## src/rtl/nand3_stim_monitor.sv

```systemverilog
// nand3_stim_monitor: drives IN1..3 of a 3-input NAND cell,
// checks QN after a settle time and counts QN toggles.
module nand3_stim_monitor #(
  parameter int unsigned SETTLE = 2,
  parameter int unsigned CNT_W  = 16,
  parameter logic [15:0] SEED   = 16'hACE1
) (
  input  logic             i_clk,
  input  logic             i_rstb,
  input  logic             i_start,
  input  logic             i_mode,
  input  logic [CNT_W-1:0] i_nvec,
  input  logic             i_qn,
  output logic             o_in1,
  output logic             o_in2,
  output logic             o_in3,
  output logic             o_busy,
  output logic             o_done,
  output logic [CNT_W-1:0] o_tog_cnt,
  output logic [CNT_W-1:0] o_err_cnt,
  output logic             o_fail
);

  // index must reach 8 in sweep mode even for tiny CNT_W
  localparam int unsigned IW = (CNT_W > 4) ? CNT_W : 4;
  localparam int unsigned WW = (SETTLE > 1) ? $clog2(SETTLE) : 1;
  localparam logic [WW-1:0] W_LAST = WW'(SETTLE - 1);
  localparam logic [IW-1:0] IDX_SWEEP = IW'(8);

  typedef enum logic [2:0] {
    S_IDLE,
    S_APPLY,
    S_WAIT,
    S_SAMPLE,
    S_FIN
  } state_t;

  state_t           r_state;
  logic             r_mode;
  logic [CNT_W-1:0] r_nvec;
  logic [IW-1:0]    r_idx;
  logic [15:0]      r_lfsr;
  logic [2:0]       r_vec;
  logic [WW-1:0]    r_wcnt;
  logic             r_prev;
  logic             r_pvld;
  logic             r_busy;
  logic             r_done;
  logic [CNT_W-1:0] r_tog;
  logic [CNT_W-1:0] r_err;
  logic             r_fail;

  logic [15:0]   w_lfsr_nxt;
  logic          w_exp;
  logic [IW-1:0] w_idx_nxt;
  logic          w_last;

  assign w_lfsr_nxt = {r_lfsr[14:0],
                       r_lfsr[15] ^ r_lfsr[13] ^
                       r_lfsr[12] ^ r_lfsr[10]};
  assign w_exp      = ~&r_vec;
  assign w_idx_nxt  = r_idx + IW'(1);
  assign w_last     = r_mode ? (w_idx_nxt == IW'(r_nvec))
                             : (w_idx_nxt == IDX_SWEEP);

  assign o_in1     = r_vec[2];
  assign o_in2     = r_vec[1];
  assign o_in3     = r_vec[0];
  assign o_busy    = r_busy;
  assign o_done    = r_done;
  assign o_tog_cnt = r_tog;
  assign o_err_cnt = r_err;
  assign o_fail    = r_fail;

  // run sequencer: vector drive, settle wait, sample and count
  always_ff @(posedge i_clk or negedge i_rstb) begin
    if (!i_rstb) begin
      r_state <= S_IDLE;
      r_mode  <= 1'b0;
      r_nvec  <= '0;
      r_idx   <= '0;
      r_lfsr  <= SEED;
      r_vec   <= 3'b000;
      r_wcnt  <= '0;
      r_prev  <= 1'b0;
      r_pvld  <= 1'b0;
      r_busy  <= 1'b0;
      r_done  <= 1'b0;
      r_tog   <= '0;
      r_err   <= '0;
      r_fail  <= 1'b0;
    end else begin
      r_done <= 1'b0;
      r_fail <= |r_err;
      unique case (r_state)
        S_IDLE: begin
          r_busy <= 1'b0;
          r_vec  <= 3'b000;
          if (i_start) begin
            r_mode  <= i_mode;
            r_nvec  <= i_nvec;
            r_tog   <= '0;
            r_err   <= '0;
            r_fail  <= 1'b0;
            r_pvld  <= 1'b0;
            r_lfsr  <= SEED;
            r_idx   <= '0;
            r_busy  <= 1'b1;
            if (i_mode && (i_nvec == '0))
              r_state <= S_FIN;
            else
              r_state <= S_APPLY;
          end
        end
        S_APPLY: begin
          if (r_mode) begin
            r_vec  <= r_lfsr[2:0];
            r_lfsr <= w_lfsr_nxt;
          end else begin
            r_vec  <= r_idx[2:0];
          end
          r_wcnt  <= '0;
          r_state <= S_WAIT;
        end
        S_WAIT: begin
          if (r_wcnt == W_LAST)
            r_state <= S_SAMPLE;
          else
            r_wcnt <= r_wcnt + WW'(1);
        end
        S_SAMPLE: begin
          // else-branch form so an X on QN counts as a mismatch
          if (i_qn == w_exp) begin
          end else if (~&r_err) begin
            r_err <= r_err + CNT_W'(1);
          end
          if (r_pvld && (i_qn != r_prev) && (~&r_tog))
            r_tog <= r_tog + CNT_W'(1);
          r_prev <= i_qn;
          r_pvld <= 1'b1;
          r_idx  <= w_idx_nxt;
          r_state <= w_last ? S_FIN : S_APPLY;
        end
        S_FIN: begin
          r_done  <= 1'b1;
          r_busy  <= 1'b0;
          r_vec   <= 3'b000;
          r_state <= S_IDLE;
        end
        default: r_state <= S_IDLE;
      endcase
    end
  end

endmodule
```

## config.mk

```make
export PLATFORM = ihp-sg13g2
export DESIGN_NAME = nand3_stim_monitor
export DESIGN_NICKNAME = d
export VERILOG_FILES = /design/src/rtl/nand3_stim_monitor.sv
export SDC_FILE = /design/constraint.sdc
export NUM_CORES = 1
export LEC_CHECK = 0
export ABC_AREA = 1
export BUFFER_PORTS_ARGS = -buffer_cell sg13g2_buf_4
export CORE_MARGIN = 17
export CORE_UTILIZATION = 45
export DETAILED_ROUTE_END_ITERATION = 8
export GPL_ROUTABILITY_DRIVEN = 0
export PLACE_DENSITY = 0.65
export SLEW_MARGIN = 0
export SYNTH_ARGS = -nofsm -noshare
export SYNTH_HDL_FRONTEND = slang
export SYNTH_SLANG_ARGS = --single-unit
```

## constraint.sdc

```tcl
create_clock -name i_clk -period 3.5 [get_ports i_clk]
set_input_delay 0.35 -clock i_clk [delete_from_list [all_inputs] [get_ports i_clk]]
set_output_delay 0.35 -clock i_clk [all_outputs]
set_load 0.02 [all_outputs]
```

## ihp-sg13g2_excerpts/config.mk

```make
# From ihp-sg13g2/config.mk (excerpt)
# The design's config.mk overrides what is set with ?=.
export DONT_USE_CELLS += \
sg13g2_lgcp_1 \
sg13g2_sighold \
sg13g2_slgcp_1 \
sg13g2_dfrbp_2
export IO_PLACER_V ?= Metal2
export IO_PLACER_H ?= Metal3
export MIN_ROUTING_LAYER    ?= Metal2
export MAX_ROUTING_LAYER    ?= Metal5
```

## ihp-sg13g2_excerpts/tech.lef

```lef
# From ihp-sg13g2/lef/sg13g2_tech.lef (excerpt)
LAYER Metal1
  TYPE ROUTING ;
  DIRECTION HORIZONTAL ;
  PITCH 0.42 ;
  WIDTH 0.16 ;
END Metal1
LAYER Metal2
  TYPE ROUTING ;
  DIRECTION VERTICAL ;
  PITCH 0.48 ;
  WIDTH 0.20 ;
END Metal2
LAYER Metal3
  TYPE ROUTING ;
  DIRECTION HORIZONTAL ;
  PITCH 0.42 ;
  WIDTH 0.20 ;
END Metal3
LAYER Metal4
  TYPE ROUTING ;
  DIRECTION VERTICAL ;
  PITCH 0.48 ;
  WIDTH 0.20 ;
END Metal4
LAYER Metal5
  TYPE ROUTING ;
  DIRECTION HORIZONTAL ;
  PITCH 0.42 ;
  WIDTH 0.20 ;
END Metal5
# From ihp-sg13g2/lef/sg13g2_stdcell.lef (excerpt)
SITE CoreSite
  CLASS CORE ;
  SIZE 0.48 BY 3.78 ;
END CoreSite
```

## ihp-sg13g2_excerpts/setRC.tcl

```tcl
# From ihp-sg13g2/setRC.tcl (excerpt)
# Resistance in kohm and capacitance in pF, per um of wire. Final timing uses extracted values instead.
set_layer_rc -layer Metal2 -resistance 2.53519E-03 -capacitance 1.69121E-04
set_layer_rc -layer Metal3 -resistance 1.54329E-03 -capacitance 1.82832E-04
set_layer_rc -layer Metal4 -resistance 6.31424E-04 -capacitance 1.66454E-04
set_layer_rc -layer Metal5 -resistance 6.84051E-04 -capacitance 8.57431E-05
set_wire_rc -signal -resistance 2.07259E-03 -capacitance 1.73072E-04
set_wire_rc -clock -resistance 2.48603E-03 -capacitance 1.44812E-04
```

## ihp-sg13g2_excerpts/cells.lib

```liberty
/* Excerpt of the cell library that the flow read, with its values unchanged. Cells: for some kinds
   of gate, the type with the most total area after synthesis (run 1). It also covers part of the
   worst setup path after layout (run 1). Delay tables are given for some arcs of that path. Further
   tables are examples, with their first few index points only. Everything else is left out. */
/* ihp-sg13g2/lib/sg13g2_stdcell_typ_1p20V_25C.lib */
library (sg13g2_stdcell_typ_1p20V_25C) {
  delay_model : table_lookup;
  capacitive_load_unit (1,pf);
  leakage_power_unit : "1pW";
  time_unit : "1ns";
  voltage_unit : "1V";
  nom_temperature : 25;
  nom_voltage : 1.2;
  operating_conditions (sg13g2_stdcell_typ_1p20V_25C) {
    process : 1;
    temperature : 25;
    voltage : 1.2;
  }
  power_lut_template (POWER_7x7ds1) {
    variable_1 : input_transition_time;
    variable_2 : total_output_net_capacitance;
  }
  lu_table_template (TIMING_DELAY_7x7ds1) {
    variable_1 : input_net_transition;
    variable_2 : total_output_net_capacitance;
  }
  power_lut_template (passive_POWER_7x1ds1) {
    variable_1 : input_transition_time;
  }
  cell (sg13g2_a21oi_1) {
    area : 9.072;
    cell_leakage_power : 114.477;
    pin (Y) {
      direction : "output";
      function : "!((A1*A2)+B1)";
    }
    pin (A1) {
      direction : "input";
      capacitance : 0.00301392;
      rise_capacitance : 0.00298592;
      fall_capacitance : 0.00304192;
    }
    pin (A2) {
      direction : "input";
      capacitance : 0.00304949;
      rise_capacitance : 0.00309582;
      fall_capacitance : 0.00300316;
    }
    pin (B1) {
      direction : "input";
      capacitance : 0.00287829;
      rise_capacitance : 0.0029488;
      fall_capacitance : 0.00280779;
    }
  }
  cell (sg13g2_dfrbpq_1) {
    area : 48.9888;
    cell_leakage_power : 510.516;
    pin (Q) {
      direction : "output";
      function : "IQ";
    }
    pin (CLK) {
      direction : "input";
      capacitance : 0.00276968;
      rise_capacitance : 0.00296935;
      fall_capacitance : 0.00253673;
      internal_power () {
        rise_power (passive_POWER_7x1ds1) {
          index_1 ("0.0186, 0.0966");
          values ( \
            "0.0110468, 0.0106605" \
          );
        }
      }
    }
    pin (D) {
      direction : "input";
      capacitance : 0.00141962;
      rise_capacitance : 0.00140953;
      fall_capacitance : 0.00142972;
    }
    pin (RESET_B) {
      direction : "input";
      capacitance : 0.00508666;
      rise_capacitance : 0.00509659;
      fall_capacitance : 0.00507838;
    }
    ff (IQ,IQN) {
      clear : "RESET_B'";
      clocked_on : "CLK";
      next_state : "D";
    }
  }
  cell (sg13g2_inv_1) {
    area : 5.4432;
    cell_leakage_power : 63.0032;
    pin (Y) {
      direction : "output";
      function : "!(A)";
    }
    pin (A) {
      direction : "input";
      capacitance : 0.00286745;
      rise_capacitance : 0.0029192;
      fall_capacitance : 0.00281571;
    }
  }
  cell (sg13g2_nand2_1) {
    area : 7.2576;
    cell_leakage_power : 81.2456;
    pin (Y) {
      direction : "output";
      function : "!(A*B)";
      internal_power () {
        related_pin : "B";
        rise_power (POWER_7x7ds1) {
          index_1 ("0.0186, 0.0966, 0.174");
          index_2 ("0.001, 0.0234");
          values ( \
            "0.00191815, 0.00206323", \
            "0.00176814, 0.00192937", \
            "0.00188254, 0.00186873" \
          );
        }
      }
    }
    pin (A) {
      direction : "input";
      capacitance : 0.00288593;
      rise_capacitance : 0.00292764;
      fall_capacitance : 0.00284422;
    }
    pin (B) {
      direction : "input";
      capacitance : 0.00297812;
      rise_capacitance : 0.00309603;
      fall_capacitance : 0.0028602;
    }
  }
  cell (sg13g2_nand3_1) {
    area : 9.072;
    pin (Y) {
      direction : "output";
      function : "!(A*B*C)";
      timing () {
        related_pin : "A";
        timing_sense : negative_unate;
        timing_type : combinational;
        cell_fall (TIMING_DELAY_7x7ds1) {
          index_1 ("0.0186, 0.0966, 0.174, 0.3294, 0.6408, 1.263, 2.5074");
          index_2 ("0.001, 0.0234, 0.039, 0.0648, 0.108, 0.18, 0.3");
          values ( \
            "0.0439296, 0.180243, 0.273306, 0.426913, 0.684112, 1.11264, 1.82685", \
            "0.0694206, 0.217081, 0.310674, 0.464647, 0.722055, 1.15111, 1.86538", \
            "0.0856332, 0.252329, 0.347774, 0.502035, 0.759518, 1.18809, 1.90242", \
            "0.108146, 0.311207, 0.416124, 0.575859, 0.834069, 1.2623, 1.97746", \
            "0.140848, 0.401689, 0.527262, 0.708536, 0.98259, 1.41476, 2.12781", \
            "0.187646, 0.531913, 0.692326, 0.915855, 1.23504, 1.70455, 2.43509", \
            "0.254861, 0.712685, 0.926169, 1.21319, 1.61689, 2.17871, 2.99382" \
          );
        }
      }
    }
    pin (A) {
      direction : "input";
      capacitance : 0.00287977;
      rise_capacitance : 0.00291574;
      fall_capacitance : 0.0028438;
    }
    pin (B) {
      direction : "input";
      capacitance : 0.00300949;
      rise_capacitance : 0.00311491;
      fall_capacitance : 0.00290407;
    }
    pin (C) {
      direction : "input";
      capacitance : 0.00297917;
      rise_capacitance : 0.00310025;
      fall_capacitance : 0.00285809;
    }
  }
  cell (sg13g2_nor2b_2) {
    area : 12.7008;
    pin (Y) {
      direction : "output";
      function : "!(A+!B_N)";
      timing () {
        related_pin : "A";
        timing_sense : negative_unate;
        timing_type : combinational;
        cell_rise (TIMING_DELAY_7x7ds1) {
          index_1 ("0.0186, 0.0966, 0.174, 0.3294, 0.6408, 1.263, 2.5074");
          index_2 ("0.001, 0.0468, 0.078, 0.1296, 0.216, 0.36, 0.6");
          values ( \
            "0.0307219, 0.166918, 0.257092, 0.405377, 0.653767, 1.06762, 1.75655", \
            "0.0513053, 0.202243, 0.292557, 0.441398, 0.690123, 1.10406, 1.79484", \
            "0.0617032, 0.235822, 0.327424, 0.476224, 0.724669, 1.13937, 1.82792", \
            "0.0761514, 0.293664, 0.394833, 0.548381, 0.797729, 1.21153, 1.90119", \
            "0.0947806, 0.380969, 0.505954, 0.681406, 0.944173, 1.36145, 2.05083", \
            "0.118572, 0.500238, 0.662401, 0.883606, 1.19224, 1.64553, 2.34493", \
            "0.148311, 0.654464, 0.874507, 1.16672, 1.56439, 2.11179, 2.89584" \
          );
        }
      }
    }
    pin (A) {
      direction : "input";
      capacitance : 0.00567165;
      rise_capacitance : 0.00582798;
      fall_capacitance : 0.00551533;
    }
    pin (B_N) {
      direction : "input";
      capacitance : 0.00268047;
      rise_capacitance : 0.00272502;
      fall_capacitance : 0.00263592;
    }
  }
  cell (sg13g2_o21ai_1) {
    area : 9.072;
    cell_leakage_power : 126.64;
    pin (Y) {
      direction : "output";
      function : "!((A1+A2)*B1)";
    }
    pin (A1) {
      direction : "input";
      capacitance : 0.00337155;
      rise_capacitance : 0.00346418;
      fall_capacitance : 0.00327892;
    }
    pin (A2) {
      direction : "input";
      capacitance : 0.0033406;
      rise_capacitance : 0.00352754;
      fall_capacitance : 0.00315366;
    }
    pin (B1) {
      direction : "input";
      capacitance : 0.00320963;
      rise_capacitance : 0.00329962;
      fall_capacitance : 0.00311964;
    }
  }
}
```

==> The excerpt's cells in the synthesized netlist (run 1) <==
{ "synth_cells_by_type": {"columns": ["cell_type", "n", "area_um2"], "rows": [
  ["dfrbpq_1", 93, 4556.0],
  ["nand2_1", 139, 1008.8],
  ["o21ai_1", 71, 644.1],
  ["inv_1", 74, 402.8],
  ["a21oi_1", 32, 290.3],
  ["nand3_1", 27, 244.9],
  ["nor2b_2", 2, 25.4],
  ["types not in the excerpt (22)", 148, 1652.9],
  ["all cells", 586, 8825.2]
]} }

==> Worst setup path after layout (run 1), arc by arc <==
Extracted parasitics: loads include the wires, and delays are computed at the effective capacitance, not at the whole load.
{ "layout_path_start": {"kind": "flip-flop to flip-flop", "launch_clock_arrival_ns": 0.2933} }
{ "layout_path_arcs": {"columns": ["cell_type", "pins", "edge_in_out", "input_wire_delay_ns", "input_slew_ns", "load_pF", "cell_delay_ns", "out_arrival_ns"], "rows": [
  ["dfrbpq_1", "CLK to Q", "rise to rise", 0.0000, 0.0274, 0.0176, 0.2088, 0.5021],
  ["nand3_1", "C to Y", "rise to fall", 0.0003, 0.0792, 0.0114, 0.1422, 0.6446],
  ["nor2_1", "B to Y", "fall to rise", 0.0001, 0.1178, 0.0158, 0.1607, 0.8054],
  ["nand2_2", "A to Y", "rise to fall", 0.0002, 0.1548, 0.0141, 0.0975, 0.9030],
  ["nor2_2", "B to Y", "fall to rise", 0.0001, 0.0730, 0.0157, 0.0962, 0.9994],
  ["nand2_2", "A to Y", "rise to fall", 0.0003, 0.0869, 0.0126, 0.0761, 1.0757],
  ["nor2_2", "B to Y", "fall to rise", 0.0001, 0.0582, 0.0146, 0.0870, 1.1628],
  ["nand2_2", "A to Y", "rise to fall", 0.0001, 0.0804, 0.0149, 0.0797, 1.2426],
  ["nor2_2", "B to Y", "fall to rise", 0.0001, 0.0634, 0.0093, 0.0709, 1.3136],
  ["nand2_2", "A to Y", "rise to fall", 0.0000, 0.0610, 0.0127, 0.0676, 1.3812],
  ["nor2b_2", "A to Y", "fall to rise", 0.0001, 0.0545, 0.0149, 0.0836, 1.4649],
  ["nand2_2", "A to Y", "rise to fall", 0.0000, 0.0811, 0.0114, 0.0710, 1.5359],
  ["nor2_2", "B to Y", "fall to rise", 0.0001, 0.0540, 0.0173, 0.0942, 1.6302],
  ["nand3_1", "A to Y", "rise to fall", 0.0003, 0.0904, 0.0056, 0.0977, 1.7282],
  ["nand3_1", "A to Y", "fall to rise", 0.0001, 0.0789, 0.0188, 0.1064, 1.8347],
  ["nand2_2", "A to Y", "rise to fall", 0.0002, 0.0980, 0.0281, 0.1206, 1.9554],
  ["buf_1", "A to X", "fall to fall", 0.0003, 0.1068, 0.0275, 0.1539, 2.1096],
  ["buf_1", "A to X", "fall to fall", 0.0004, 0.0915, 0.0247, 0.1428, 2.2528],
  ["buf_1", "A to X", "fall to fall", 0.0001, 0.0830, 0.0328, 0.1570, 2.4098],
  ["o21ai_1", "A2 to Y", "fall to rise", 0.0001, 0.1072, 0.0025, 0.1016, 2.5115]
]} }
{ "layout_capture": {"t_arrival_ns": 2.5116, "t_required_ns": 3.6654, "slack_ns": 1.1539} }

==> impl_metrics.ini, run 1 <==
[status]
status = finished with violations
violations = max-fanout violations

[worst_setup_path]
crit_type = reg -> reg
cp.arrival_ns = 2.51
cpLargestDelayFamily = simple AND/OR/NAND/NOR gates
crit_path_max_incr_delay_ns = 0.21
path_max_fanout = 8
path_buf_inv = 3
path_cells = nand3_1, nor2_1, nand2_2, nor2_2, nand2_2, nor2_2, nand2_2, nor2_2, nand2_2, nor2b_2, nand2_2, nor2_2, nand3_1, nand3_1, nand2_2, buf_1, buf_1, buf_1, o21ai_1
start_kind = flop
cp.required_ns = 3.67
cp_slowest_cell = dfrbpq_1
end_kind = flop
cpMostUsedCell = nand2_2

[layout]
drive_gt1_frac = 0.158
layout_commonest_cell = nand2_1
final_cells = 685
fin_nets = 705
layout_common_cells = nand2_1, dfrbpq_1, inv_1
fin_util = 0.550
syn2layout_area_growth_pct = 18.4
diodes = 0
final_area_um2 = 10500

[detailed_routing]
wl_um = 15200
vias_per_cell = 5.84
drc_errors = 0
drt_iter0_markers = 226
drtPass1Iterations = 5
ant_nets = 0
wl_per_cell_um = 22.2
vias = 4000

[timing]
worst_pin_slew_ns = 0.331
setup_violations = 0
min_period_ns = 2.35
clock_skew_ns = 0.00454
rsz0062_at_grt = no
fmax_ghz = 0.426
min_period_over_period = 0.670
drv_fanout = 1
hold_violations = 0
hold_ws_ns = 0.248
setup_ws_ns = 1.15
relSlewSlack = 0.868
tns_ns = 0
slew_violations = 0

[global_routing]
grt_pass1_wl_um = 24700
grt_overflow = 0
first_global_vias = 3999
antenna_found_initial = 0
grt_usage = 0.0697
grt_max_degree = 17

[clock_tree]
post-cts-setup-buffer-count = 0
cts.sinks = 93
htreeDepth = 4
clockRootBuffer = buf_8
cts.reportedPaths.clkPinSlew_ns = 0.03
ctsResizeCount = 0
clock_latency_ns = 0.30
numCtsBuffers = 17
cts_tree = done
clk_path_buf_depth = 2
cts_hold_buf = 0

[synth]
netlist_instances = 586
seq_area_frac_synth = 0.516
ys_ff_latch = 93
syn_nets = 607
yosys_warnings = 1
syn_area_per_cell_um2 = 15.1
synth_top_area_frac = 0.516
synth_cell_types = 29
synthTopCellsByArea = dfrbpq_1, nand2_1, o21ai_1, inv_1, a21oi_1
yosysTopAreaCell = dfrbpq_1
syn_area_um2 = 8830

[placement]
place_area_um2 = 9690
post-place-cells = 665
pre_cts_ws_ns = 1.17
place_hpwl_um = 11900
io_buffers = 58

[die]
start_util = 0.464
num_rows = 36
io_pins = 59
num_tap_cells = 0
die_area_um2 = 30300
core_um2 = 19000
die_y_um = 174
dieWidth_um = 174

[pwr]
p_leak_nw = 598
power_density_nw_per_um2 = 396
irDropWorstVdd_mv = 3.62
total_power_mw = 4.14

[flow_run]
cap_violations = 0

[worst_hold_path]
hold_class = in -> reg
[final timing paths]
path / from / to / slack [ns] / depth (start not counted)
min in group asynchronous: i_rstb / o_tog_cnt[4] / 0.45 / 2
max reg2reg: o_tog_cnt[1] / o_tog_cnt[0] / 1.15 / 19
min reg2reg: r_lfsr[14] / r_lfsr[15] / 0.28 / 1
min: i_nvec[7] / r_nvec[7] / 0.25 / 3
max: o_tog_cnt[1] / o_tog_cnt[0] / 1.15 / 19
max in group asynchronous: i_rstb / r_nvec[9] / 2.28 / 5
[cell type report]
type / count / area [um^2]
fill: 1073 / 8550
clock inverter: 3 / 16.3
sequential: 93 / 4560
multi-input combinational: 396 / 3570
timing repair buffer: 99 / 1140
clock buffer: 17 / 749
inverter: 77 / 425
[cell families after synthesis]
group	after synthesis	share of synthesized area
AND/OR/NAND/NOR	265	0.249
buffers and inverters	97	0.0796
AO/OA/AOI/OAI	107	0.112
XOR/XNOR	14	0.0230
multiplexers	10	0.0206
flip-flops	93	0.516
[per-layer routing]
| layer | vias to the layer above | global-route usage | routed length, um |
|---|---|---|---|
| Metal1 | 2155 | - | - |
| Metal2 | 1798 | 0.184 | 8480 |
| Metal3 | 47 | 0.104 | 6490 |
| Metal4 | 0 | 0 | 267 |
| Metal5 | - | 0 | 0 |
[report_power, final]
| part | switching (mW) | internal [mW] | total [mW] |
|---|---|---|---|
| sequential | 0.171 | 1.94 | 2.11 |
| clock | 0.320 | 0.686 | 1.01 |
| combinational | 0.610 | 0.409 | 1.02 |
[cell usage after synthesis]
cell type	instances
nand3b_1	3
nor3_2	1
nor2_2	11
a21oi_1	32
xor2_1	2
a21oi_2	2
xnor2_1	12
nand4_1	11
nand2_2	13
a21o_1	1
nor2b_2	2
nor4_1	4
mux2_1	10
inv_2	3
nor3_1	9
nor2b_1	3
buf_8	8
buf_1	11
o21ai_1	71
nor2_1	30
buf_2	1
nand2b_1	10
a22oi_1	1
and2_1	1
nand2_1	139
nand3_1	27
dfrbpq_1	93
or2_2	1
inv_1	74
[registers in the layout (all words and copies together), names as in the netlist]
signal	flops
o_done	1
o_tog_cnt	16
r_vec	3
r_state	3
r_mode	1
r_pvld	1
r_prev	1
r_wcnt	1
r_lfsr	16
r_idx	16
o_err_cnt	16
r_nvec	16
o_busy	1
o_fail	1
[worst reg2reg max path: cells and delay by family, from the launching register on]
family	cells	stage delay (ns)
AND/OR/NAND/NOR	15	1.46
AO/OA/AOI/OAI	1	0.10
flip-flops	1	0.21
buffers and inverters	3	0.45
Power figures use the tool's default switching activity.
==> inputs of run 2 (changes only) <==
--- a/config.mk
+++ b/config.mk
@@ -11,7 +11,7 @@
 export CORE_UTILIZATION = 45
 export DETAILED_ROUTE_END_ITERATION = 8
 export GPL_ROUTABILITY_DRIVEN = 0
-export PLACE_DENSITY = 0.65
+export PLACE_DENSITY = 0.68
 export SLEW_MARGIN = 0
 export SYNTH_ARGS = -nofsm -noshare
 export SYNTH_HDL_FRONTEND = slang
==> constraint.sdc (replaced) <==
create_clock -name i_clk -period 2 [get_ports i_clk]
set_input_delay 0.2 -clock i_clk [delete_from_list [all_inputs] [get_ports i_clk]]
set_output_delay 0.2 -clock i_clk [all_outputs]
set_load 0.02 [all_outputs]
==> run 2 against run 1 <==
  * The flow still finishes with violations (max-fanout violations)
  * Routed wire length increased by 8.5%
  * Critical path depth increased by 1
  * Core utilization increased by 3.7 points
  * Maximum frequency increased by 19%
  * Clock power increased by 74%
  * Largest cell class unchanged
  * Largest power group unchanged
==> impl_metrics.ini, run 2 (synthesis gave the netlist of run 1 again) <==
[worst_setup_path]
cp.arrival_ns = 2.15
crit_type = reg -> reg
reg2reg_slack_ns = 0.03
cp.required_ns = 2.17
start_kind = flop
path_max_fanout = 7
end_kind = flop

[global_routing]
metal4_usage = 0.00134
grt_usage = 0.0723
top_usage_layer = Metal2
grt_use_metal2 = 0.185
antenna_found_initial = 0
first_global_vias = 4113
grt_pass1_wl_um = 25500
grt_max_degree = 17
grt_util_metal3 = 0.112
grt_overflow = 0

[placement]
place_hpwl_um = 12000
io_buffers = 58
place_area_um2 = 9770
post-place-cells = 675

[clock_tree]
cts.reportedPaths.clkPinSlew_ns = 0.03
numCtsBuffers = 17
cts_hold_buf = 0
cts.sinks = 93
clock_latency_ns = 0.30
clk_path_buf_depth = 2
cts_tree = done
htreeDepth = 4
clockRootBuffer = buf_8

[detailed_routing]
ant_nets = 0
drt_iter0_markers = 231
drtPass1Iterations = 4
vias = 4332
wl_per_cell_um = 22.3
wl_um = 16500
vias_per_cell = 5.85
drc_errors = 0

[layout]
final_cells = 740
layout_common_cells = nand2_1, dfrbpq_1, buf_1
drive_gt1_frac = 0.201
syn2layout_area_growth_pct = 26.4
fillers = 999
layout_commonest_cell = nand2_1
multi_input_area_um2 = 3660
seqCellArea_um2 = 4570
diodes = 0
fin_nets = 760
final_area_um2 = 11200

[pwr]
power_density_nw_per_um2 = 678
irDropWorstVdd_mv = 44.0
total_power_mw = 7.56
p_leak_nw = 572

[timing]
slew_violations = 0
min_period_ns = 1.97
hold_violations = 0
min_period_over_period = 0.987
tns_ns = 0
setup_violations = 0
relSlewSlack = 0.883
drv_fanout = 1
clock_skew_ns = 0.00341
fmax_ghz = 0.507
worst_pin_slew_ns = 0.294
rsz0062_at_grt = yes

[status]
violations = max-fanout violations
status = finished with violations

[die]
dieWidth_um = 174
num_rows = 36
die_area_um2 = 30300
start_util = 0.464
core_um2 = 19000
io_pins = 59
num_tap_cells = 0
die_y_um = 174

[worst_hold_path]
hold_class = in -> reg

[flow_run]
cap_violations = 0
run 2: cell types whose count changed in the layout (fill, tap and decap cells not counted), sizes merged:
cell / before / now
buf: 116 / 171
run 2: worst paths after layout:
path,cells past startpoint,from,to
min reg2reg,1,r_lfsr[4],r_lfsr[5]
min,3,i_nvec[2],r_nvec[2]
max,20,o_err_cnt[0],o_err_cnt[12]
max in group asynchronous,4,i_rstb,o_err_cnt[3]
min in group asynchronous,1,i_rstb,r_nvec[7]
max reg2reg,20,o_err_cnt[0],o_err_cnt[12]
run 2: final cells by class:
type,count,share of cell area
Clock buffer,17,0.0672
Clock inverter,3,0.00146
Inverter,77,0.0386
Multi-Input combinational cell,396,0.328
Sequential cell,93,0.409
Timing Repair Buffer,154,0.155
run 2: power by group:
part | switching, mW | internal (mW)
sequential | 0.298 | 3.40
clock | 0.563 | 1.20
combinational | 1.18 | 0.927
total | 2.04 | 5.53
run 2: routing by layer:
layer / wire [um] / vias to the layer above / share of wire
Metal2: 9010 / 1977 / 0.55
Metal5: 0 / - / 0
Metal4: 467 / 0 / 0.028
Metal3: 7050 / 85 / 0.43
Metal1: - / 2270 / -
run 2: repair_timing:
item	in CTS	in global routing
resized for setup	5	42
setup endpoints to repair	11	34
pin swaps	1	17
setup buffers	2	44
run 2: worst max-delay path: stages (launching register included):
cell and delay [ns]:
dfrbpq_2 0.19, nand2_2 0.06, nor2_2 0.09, nand2_2 0.07
nor2_2 0.09, nand2_2 0.07, nor2_2 0.09, nand2_2 0.08
nor2_2 0.09, nand3_1 0.11, nor2_2 0.11, nand2_2 0.07
nor2_2 0.08, nand2_2 0.07, o21ai_1 0.12, nor2b_2 0.07
nor2_2 0.07, buf_8 0.11, buf_1 0.08, a21oi_1 0.05
a21oi_2 0.08
run 2: stage by stage:
stage	setup WS, ns	hold WS (ns)	util
6_report	0.0258	0.0974	0.587
4_1_cts	0.00131	0.0795	0.556
3_3_place_gp	0.0479	0.267	0.514
2_1_floorplan	0.138	0.258	-
5_1_grt	-0.124	0.0755	0.587
3_5_place_dp	-0.0680	0.270	0.514
==> inputs of run 3 (changes only) <==
--- a/config.mk
+++ b/config.mk
@@ -5,7 +5,7 @@
 export SDC_FILE = /design/constraint.sdc
 export NUM_CORES = 1
 export LEC_CHECK = 0
-export ABC_AREA = 1
+export ABC_AREA = 0
 export BUFFER_PORTS_ARGS = -buffer_cell sg13g2_buf_4
 export CORE_MARGIN = 17
 export CORE_UTILIZATION = 45
==> run 3 against run 2 <==
  * The flow still finishes with violations (max-fanout violations)
  * Sequential power decreased by 8.4%
  * Clock-buffer cell count unchanged
  * Power decreased by 13%
  * Clock skew about the same
  * Highest routed layer unchanged
==> impl_metrics.ini, run 3 <==
[clock_tree]
cts.reportedPaths.clkPinSlew_ns = 0.03
cts.sinks = 93
clockRootBuffer = buf_8
post-cts-setup-buffer-count = 0
ctsResizeCount = 0
clk_path_buf_depth = 2
numCtsBuffers = 17
clock_latency_ns = 0.29
htreeDepth = 4
cts_hold_buf = 0
cts_tree = done

[synth]
netlist_instances = 572
syn_nets = 593
seq_area_frac_synth = 0.496
yosys_warnings = 1
synth_flop_cell = dfrbpq_1
syn_area_um2 = 9180
synth.most_common_cell = dfrbpq_1
ys_ff_latch = 93
yosysTopAreaCell = dfrbpq_1
synthTopCellsByArea = dfrbpq_1, o21ai_1, nand2_1, nor2_1, mux2_1
synth_top_area_frac = 0.496
synth.top_cells.by_count = dfrbpq_1, o21ai_1, nand2_1, nor2_1, buf_1
syn_area_per_cell_um2 = 16.0
synth_cell_types = 32

[detailed_routing]
drc_errors = 0
wl_um = 16500
wl_metal3_um = 7040
wl_metal4_um = 593
wl_metal2_um = 8910
drt_iter0_markers = 226
vias = 4268
vias_per_cell = 6.51
drtPass1Iterations = 5
wl_per_cell_um = 25.2
ant_nets = 0

[worst_hold_path]
hp-start = i_nvec[1]
holdPathStages = 3
hold_class = in -> reg

[pwr]
irDropWorstVdd_mv = 9.35
p_seq_frac = 0.513
p_sw_frac = 0.252
p_sw_mw = 1.67
internal-power_mw = 4.94
p_leak_nw = 641
clkPwrFrac = 0.265
combPwrFrac = 0.223
power_density_nw_per_um2 = 615

[worst_setup_path]
reg2reg_slack_ns = 0.25
cp.required_ns = 2.16
startpoint = o_err_cnt[0]
start_kind = flop
crit_type = reg -> reg
r2r_cells = 8
end_kind = flop
cp.arrival_ns = 1.91
path_max_fanout = 8
regToRegStartpoint = o_err_cnt[0]

[die]
dieWidth_um = 177
die_y_um = 177
die_area_um2 = 31300
core_um2 = 19900
io_pins = 59
num_rows = 37
num_tap_cells = 0
start_util = 0.462

[timing]
min_period_ns = 1.75
drv_fanout = 1
tns_ns = 0
hold_ws_ns = 0.0848
fmax_ghz = 0.572
min_period_over_period = 0.875
relSlewSlack = 0.846
worst_pin_slew_ns = 0.386
clock_skew_ns = 0.00369
hold_violations = 0
rsz0062_at_grt = no
setup_violations = 0
slew_violations = 0

[status]
status = finished with violations
violations = max-fanout violations

[layout]
layout_commonest_cell = dfrbpq_1
drive_gt1_frac = 0.128
fin_nets = 676
diodes = 0
fin_util = 0.541
layout_common_cells = dfrbpq_1, o21ai_1, nand2_1, buf_4, nor2_1
syn2layout_area_growth_pct = 17.1

[global_routing]
grt_max_degree = 17
grt_usage = 0.0738
first_global_vias = 4245
antenna_found_initial = 0
grt_pass1_wl_um = 26900
grt_overflow = 0

[placement]
io_buffers = 58
place_hpwl_um = 12800

[flow_run]
cap_violations = 0
[run 3: cell count changes after synthesis, moves of 7 or more]
cell,change
nor2_2,-10
a22oi_1,+16
nor4_1,+7
o21ai_1,+21
xor2_1,+11
buf_1,+20
mux2_1,+9
inv_1,-49
nand2_2,-13
nand3_1,-12
and2_1,+17
nand2_1,-81
nor2_1,+21
[run 3: logic make-up after synthesis]
logic type,after synthesis,share of synthesized area
AO/OA/AOI/OAI,145,0.151
multiplexers,19,0.0376
buffers and inverters,69,0.0599
AND/OR/NAND/NOR,216,0.208
XOR/XNOR,30,0.0474
flip-flops,93,0.496
[run 3: critical path, cell delays in order (launching register included)]
cell      delay (ns)
dfrbpq_1        0.26
and3_1          0.21
and4_1          0.21
and4_1          0.25
a21oi_2         0.14
nor2_2          0.17
buf_1           0.22
o21ai_1         0.11
o21ai_1         0.05
[run 3: metrics by stage]
| stage | total power [mW] | area [um^2] | worst slack, ns | instances |
|---|---|---|---|---|
| final | 6.61 | 10700 | 0.250 | 656 |
| after global routing | 6.92 | 10700 | 0.0636 | 656 |
| after global placement | 4.83 | 9980 | 0.336 | 636 |
| after floorplan | 4.37 | 9180 | 0.450 | 572 |
| after detailed placement | 4.87 | 9980 | 0.282 | 636 |
| after CTS | 6.64 | 10700 | 0.263 | 656 |
[run 3: path summary, 6_finish.rpt]
path | end
max | o_err_cnt[2]
min | r_nvec[1]
max reg2reg | o_err_cnt[2]
min reg2reg | r_lfsr[8]
max in group asynchronous | r_nvec[4]
min in group asynchronous | o_err_cnt[4]
[run 3: area by class of cell]
| cell class | instances | area (um^2) |
|---|---|---|
| Multi-Input combinational cell | 410 | 4070 |
| Clock buffer | 17 | 749 |
| Timing Repair Buffer | 108 | 1210 |
| Fill cell | 1095 | 9130 |
| Inverter | 25 | 136 |
| Clock inverter | 3 | 16.3 |
| Sequential cell | 93 | 4560 |
[run 3: power groups by stage]
stage               Combinational, mW  Clock (mW)  Sequential [mW]
global route                     1.64        1.84             3.44
detailed placement               1.46           0             3.41
global placement                 1.43           0             3.40
finish                           1.47        1.75             3.39
floorplan                        1.02           0             3.35
CTS                              1.47        1.78             3.39
[run 3: metal layers]
metal,part of all wire,vias to the layer above,global-route usage
Metal3,0.43,108,0.110
Metal4,0.036,0,0.00376
Metal1,-,2222,-
Metal5,0,-,0
Metal2,0.54,1938,0.191
